### config.mk
export PLATFORM = ihp-sg13g2
export DESIGN_NAME = seg7_bcd_display
export DESIGN_NICKNAME = d
export VERILOG_FILES = /design/src/rtl/seg7_pkg.sv /design/src/rtl/seg7_decoder.sv /design/src/rtl/seg7_bcd_display.sv
export SDC_FILE = /design/constraint.sdc
export NUM_CORES = 1
export LEC_CHECK = 0
export ABC_AREA = 1
export BUFFER_PORTS_ARGS = -buffer_cell sg13g2_buf_2
export CAP_MARGIN = 20
export CORE_ASPECT_RATIO = 1.1
export CORE_MARGIN = 35
export CORE_UTILIZATION = 49
export DETAILED_ROUTE_END_ITERATION = 10
export GPL_TIMING_DRIVEN = 0
export HOLD_SLACK_MARGIN = 0.06
export PLACE_DENSITY = 0.7
export SLEW_MARGIN = 5
export SYNTH_ARGS = -nofsm -noshare
export SYNTH_HDL_FRONTEND = slang
export SYNTH_HIERARCHICAL = 1
export SYNTH_SLANG_ARGS = --single-unit
### constraint.sdc
create_clock -name clk -period 2.4 [get_ports clk]
set_input_delay 0.24 -clock clk [delete_from_list [all_inputs] [get_ports clk]]
set_output_delay 0.24 -clock clk [all_outputs]
set_load 0.005 [all_outputs]
### src/rtl/seg7_pkg.sv
// rtl/seg7_pkg.sv - shared types and segment constants for seg7_bcd_display
package seg7_pkg;

   typedef enum logic [1:0] {
      IDLE,
      CONV,
      DONE
   } state_t;

   localparam int DIGITS = 3;

   // Active-high patterns, bit order g..a
   localparam logic [6:0] SEG_BLANK = 7'b0000000;
   localparam logic [6:0] SEG_0     = 7'b0111111;
   localparam logic [6:0] SEG_1     = 7'b0000110;
   localparam logic [6:0] SEG_2     = 7'b1011011;
   localparam logic [6:0] SEG_3     = 7'b1001111;
   localparam logic [6:0] SEG_4     = 7'b1100110;
   localparam logic [6:0] SEG_5     = 7'b1101101;
   localparam logic [6:0] SEG_6     = 7'b1111101;
   localparam logic [6:0] SEG_7     = 7'b0000111;
   localparam logic [6:0] SEG_8     = 7'b1111111;
   localparam logic [6:0] SEG_9     = 7'b1101111;

   // One double-dabble iteration: add-3 on BCD nibbles >= 5, then shift left
   function automatic logic [19:0] dabble_step(input logic [19:0] s);
      logic [19:0] t;
      t = s;
      for (int i = 0; i < DIGITS; i++) begin
         if (t[8 + 4*i +: 4] >= 4'd5)
            t[8 + 4*i +: 4] = t[8 + 4*i +: 4] + 4'd3;
      end
      return {t[18:0], 1'b0};
   endfunction

endpackage

### src/rtl/seg7_decoder.sv
// rtl/seg7_decoder.sv - BCD nibble to active-high seven-segment pattern
module seg7_decoder
   import seg7_pkg::*;
(
   input  logic [3:0] nibble,
   output logic [6:0] pattern
);

   always_comb begin
      pattern = SEG_BLANK;
      case (nibble)
         4'd0: pattern = SEG_0;
         4'd1: pattern = SEG_1;
         4'd2: pattern = SEG_2;
         4'd3: pattern = SEG_3;
         4'd4: pattern = SEG_4;
         4'd5: pattern = SEG_5;
         4'd6: pattern = SEG_6;
         4'd7: pattern = SEG_7;
         4'd8: pattern = SEG_8;
         4'd9: pattern = SEG_9;
         default: pattern = SEG_BLANK;
      endcase
   end

endmodule

### src/rtl/seg7_bcd_display.sv
// rtl/seg7_bcd_display.sv - binary-to-BCD converter with multiplexed 3-digit display
// Optional leading-zero blanking when SEG7_LZB_EN is defined.
module seg7_bcd_display
   import seg7_pkg::*;
#(
   parameter logic [15:0] REFRESH_DIV = 16'd50000,
   parameter int          ACTIVE_LOW  = 1
)(
   input  logic        clk,
   input  logic        rst,
   input  logic [7:0]  value,
   output logic [7:0]  seg,
   output logic [2:0]  an,
   output logic        busy,
   output logic [11:0] bcd
);

   localparam logic [7:0] SEG_POL = (ACTIVE_LOW != 0) ? 8'hFF : 8'h00;
   localparam logic [2:0] AN_POL  = (ACTIVE_LOW != 0) ? 3'b111 : 3'b000;

   state_t      state, state_next;
   logic [7:0]  value_q, last, last_next;
   logic [19:0] shift, shift_next;
   logic [2:0]  iter, iter_next;
   logic [11:0] bcd_next;
   logic        busy_next;

   always_ff @(posedge clk) begin
      if (rst) begin
         state   <= IDLE;
         value_q <= 8'd0;
         last    <= 8'd0;
         shift   <= 20'd0;
         iter    <= 3'd0;
         bcd     <= 12'd0;
         busy    <= 1'b0;
      end else begin
         state   <= state_next;
         value_q <= value;
         last    <= last_next;
         shift   <= shift_next;
         iter    <= iter_next;
         bcd     <= bcd_next;
         busy    <= busy_next;
      end
   end

   always_comb begin
      state_next = state;
      last_next  = last;
      shift_next = shift;
      iter_next  = iter;
      bcd_next   = bcd;
      busy_next  = busy;
      case (state)
         IDLE: begin
            if (value_q != last) begin
               shift_next = {12'd0, value_q};
               last_next  = value_q;
               iter_next  = 3'd0;
               busy_next  = 1'b1;
               state_next = CONV;
            end
         end
         CONV: begin
            shift_next = dabble_step(shift);
            iter_next  = iter + 3'd1;
            if (iter == 3'd7)
               state_next = DONE;
         end
         DONE: begin
            bcd_next   = shift[19:8];
            busy_next  = 1'b0;
            state_next = IDLE;
         end
         default: state_next = IDLE;
      endcase
   end

   logic [15:0] refresh_cnt;
   logic [1:0]  digit_idx;

   always_ff @(posedge clk) begin
      if (rst) begin
         refresh_cnt <= 16'd0;
         digit_idx   <= 2'd0;
      end else if (refresh_cnt == REFRESH_DIV - 16'd1) begin
         refresh_cnt <= 16'd0;
         digit_idx   <= (digit_idx == 2'd2) ? 2'd0 : digit_idx + 2'd1;
      end else begin
         refresh_cnt <= refresh_cnt + 16'd1;
      end
   end

   logic [3:0] nibble;
   logic [6:0] pattern;
   logic [2:0] an_onehot;

   // Blanked slots feed an out-of-range nibble so the decoder emits all-off
   always_comb begin
      nibble    = bcd[3:0];
      an_onehot = 3'b001;
      case (digit_idx)
         2'd1: begin
            an_onehot = 3'b010;
`ifdef SEG7_LZB_EN
            nibble = (bcd[11:4] == 8'd0) ? 4'hF : bcd[7:4];
`else
            nibble = bcd[7:4];
`endif
         end
         2'd2: begin
            an_onehot = 3'b100;
`ifdef SEG7_LZB_EN
            nibble = (bcd[11:8] == 4'd0) ? 4'hF : bcd[11:8];
`else
            nibble = bcd[11:8];
`endif
         end
         default: begin
            an_onehot = 3'b001;
            nibble    = bcd[3:0];
         end
      endcase
   end

   seg7_decoder u_decoder (
      .nibble  (nibble),
      .pattern (pattern)
   );

   always_ff @(posedge clk) begin
      if (rst) begin
         seg <= SEG_POL;
         an  <= AN_POL;
      end else begin
         seg <= SEG_POL ^ {1'b0, pattern};
         an  <= AN_POL ^ an_onehot;
      end
   end

endmodule
==> metrics.txt <==
outcome finished with violations; failing checks max-fanout violations; routed vias/inst 5.15; complex-gate fraction of the synthesized area 0.146; power density over the cells 345 nW/um2; Mean Syn Cell Area 16.2 um2; worst endpoint data arrival time 2.03 ns; Crit. Startpoint value_q[5]; post_cts resized 0; CTS H-tree lvls 4; CTS sink count 82; nature of the critical path endpoint flip-flop; first-pass GRT wire length 19300 um; Clock Path Buffers 2; mux share of post-synthesis cell area 0; ANT cells 0; drt first pass iters 4; total congestion overflow 0; area delta synth->final 23.1%; most common cell after layout, fill and taps aside tiehi; sequential fraction of the synthesis area 0.583; r2r endpoint shift[6]; Psw 0.000467 W; overall global routing resource usage 0.0467; Worst Skew 0.00712 ns; max-fanout violation count 1; Clk pwr share 0.303; die width 183 um; Seq. cell area 4020 um2; Flop pwr share 0.651; Worst Setup EP shift[6]; period utilization 0.759; Fin. Hold Viols 0; Worst R2R Start value_q[5]; Ports 34; Initial Util 0.505; max-cap violations 0; Max rail drop VDD 0.00312 V; synthesized cell area 6890 um2; switching part of the total power 0.160; PortBufs 32; Slew Limit Fails 0; Num CTS Buffers 17; count of final setup violators 0; slowest cell on the critical path a21oi_1; critical-path cell list xnor2_1 > nand3_1 > nor4_1 > nand3_1 > a21oi_1 > inv_1 > buf_2 > buf_1 > o21ai_1 > a21oi_1; Post-Syn Instances 426; largest net degree at the start of global routing 17; slew at the pin closest to its max-slew limit 0.372 ns; final design utilization 0.622; vias in the first global route 3148; Final ANT Viol Nets 0; drt drc 0; 1st-iter DRT viols 130; unique cell type count in the Yosys netlist 27; routability cong. 0.480; fillcell total 721; WHS 0.134 ns; largest family of logic cells by synthesized area simple AND/OR/NAND/NOR gates; Crit path required time 2.61 ns; wire per inst 20.0 um; Int Power 0.00246 W; Leak 361 nW; R2R depth 10; fraction of layout cells with a size suffix above 1 0.109; CP Launch Type flip-flop; Clock transition at path regs 0.04 ns; simple-gate share of the synthesized area 0.191; Logic pwr share 0.046; fin crit period 1.82 ns; Vias 3060; most used cells in the layout excluding fill and tap cells tiehi, dfrbpq_1, inv_1; Ys Warns 4; Clock Latency Late Sink 0.34 ns; CP Class reg -> reg; class of the worst hold path in -> reg; row cnt 32; unrepaired setup endpoints after global routing false; max frequency 549 MHz; CTS root buf buf_4; Core ar. 13600 um2; antenna violations before repair 0; total power 0.00293 W; Die Area 35600 um2; TritonCTS clock tree done; Post-DP HPWL 9240 um; slowest stage delay, CP 0.25 ns; Relative slew margins 0.852; FF+latch count, synth 82; Die Y-Extent 194 um; Multi-input gate area 2440 um2; final WL 11900 um; Final #Nets 592; number of well taps 0; Crit Path Max Fanout 8; setup tns final 0 ns; XOR/XNOR Fraction of Synth Area 0.0168; flop-to-flop setup slack 0.58 ns
-- routing by layer --
metal   up-vias  global-route usage  wire length (um)
Metal5        -                   0                 0
Metal2     1312               0.119              6680
Metal3       40              0.0724              5030
Metal4        0                   0               175
Metal1     1708                   -                 -
-- logic make-up (layout without fill, tap and decap cells) --
kind of cell | count (synthesis) | after routing
simple gates | 157 | 157
compound gates | 107 | 107
flops | 82 | 82
buf+inv | 71 | 157
xor+xnor | 8 | 8
other cells | 1 | 83
-- worst max-delay path: cells and delay by family (launching register included) --
family                    cells  cell delay [ns]
AOI/OAI and AO/OA             3             0.42
buffers and inverters         3             0.50
DFF                           1             0.20
xor gates and xnor gates      1             0.10
and+or+nand+nor               3             0.47
-- stage by stage --
stage	instance area, um2	cells	setup slack (ns)
2_1_floorplan	7490	508	1.08
3_3_place_gp	7780	540	0.775
3_5_place_dp	7890	555	0.553
4_1_cts	8490	594	0.536
5_1_grt	8490	594	0.337
6_report	8490	594	0.578
-- sequential cells by signal, indices dropped and copies added, names as in the netlist --
register	count
last	8
value_q	8
bcd	12
busy	1
iter	3
refresh_cnt	16
state	2
seg	7
an	3
digit_idx	2
shift	20
-- what timing repair did --
action | CTS | global route
setup buffers | 0 | 0
hold buffers | 8 | 0
hold endpoints to repair | 8 | 0
-- worst min path at each step --
stage,cells after the start,start,to
after floorplan,1,refresh_cnt[0],refresh_cnt[0]
after global placement,1,refresh_cnt[0],refresh_cnt[0]
after detailed placement,1,refresh_cnt[0],refresh_cnt[0]
after CTS,3,rst,shift[9]
after global routing,3,rst,shift[9]
final,3,rst,shift[9]
-- synthesized netlist by cell type --
master / number / share of area
nor2b_1: 19 / 0.025
nand3_1: 12 / 0.016
tiehi: 1 / 0.0011
nand4_1: 3 / 0.0047
nor2b_2: 1 / 0.0018
a21oi_2: 1 / 0.0021
nor3_1: 18 / 0.024
nor3_2: 4 / 0.0095
buf_2: 1 / 0.0013
inv_1: 51 / 0.040
xor2_1: 2 / 0.0042
a21oi_1: 50 / 0.066
dfrbpq_1: 82 / 0.58
nand2_2: 3 / 0.0047
xnor2_1: 6 / 0.013
a22oi_1: 9 / 0.014
inv_2: 3 / 0.0032
a21o_1: 4 / 0.0074
buf_1: 15 / 0.016
nand2b_2: 1 / 0.0021
o21ai_1: 43 / 0.057
nor2_1: 35 / 0.037
nor4_1: 2 / 0.0032
nand2b_1: 5 / 0.0066
nor2_2: 1 / 0.0016
nand2_1: 53 / 0.056
inv_4: 1 / 0.0016
-- area by class of cell --
cell class                      count  area share
Sequential cell                    82       0.473
Tie cell                           83      0.0710
Clock buffer                       17      0.0462
Clock inverter                     14     0.00898
Buffer                             16      0.0139
Multi-Input combinational cell    272       0.288
Inverter                           55      0.0366
Timing Repair Buffer               55      0.0624
-- power by group through the flow --
| stage | sequential, W | clock (W) | combinational (W) |
|---|---|---|---|
| after global routing | 0.00191 | 0.000961 | 0.000156 |
| after global placement | 0.00192 | 0 | 0.000115 |
| after detailed placement | 0.00192 | 0 | 0.000127 |
| after floorplan | 0.00192 | 0 | 0.0000845 |
| after CTS | 0.00191 | 0.000907 | 0.000135 |
| final | 0.00191 | 0.000887 | 0.000135 |
(Power assumes the default switching activity.)
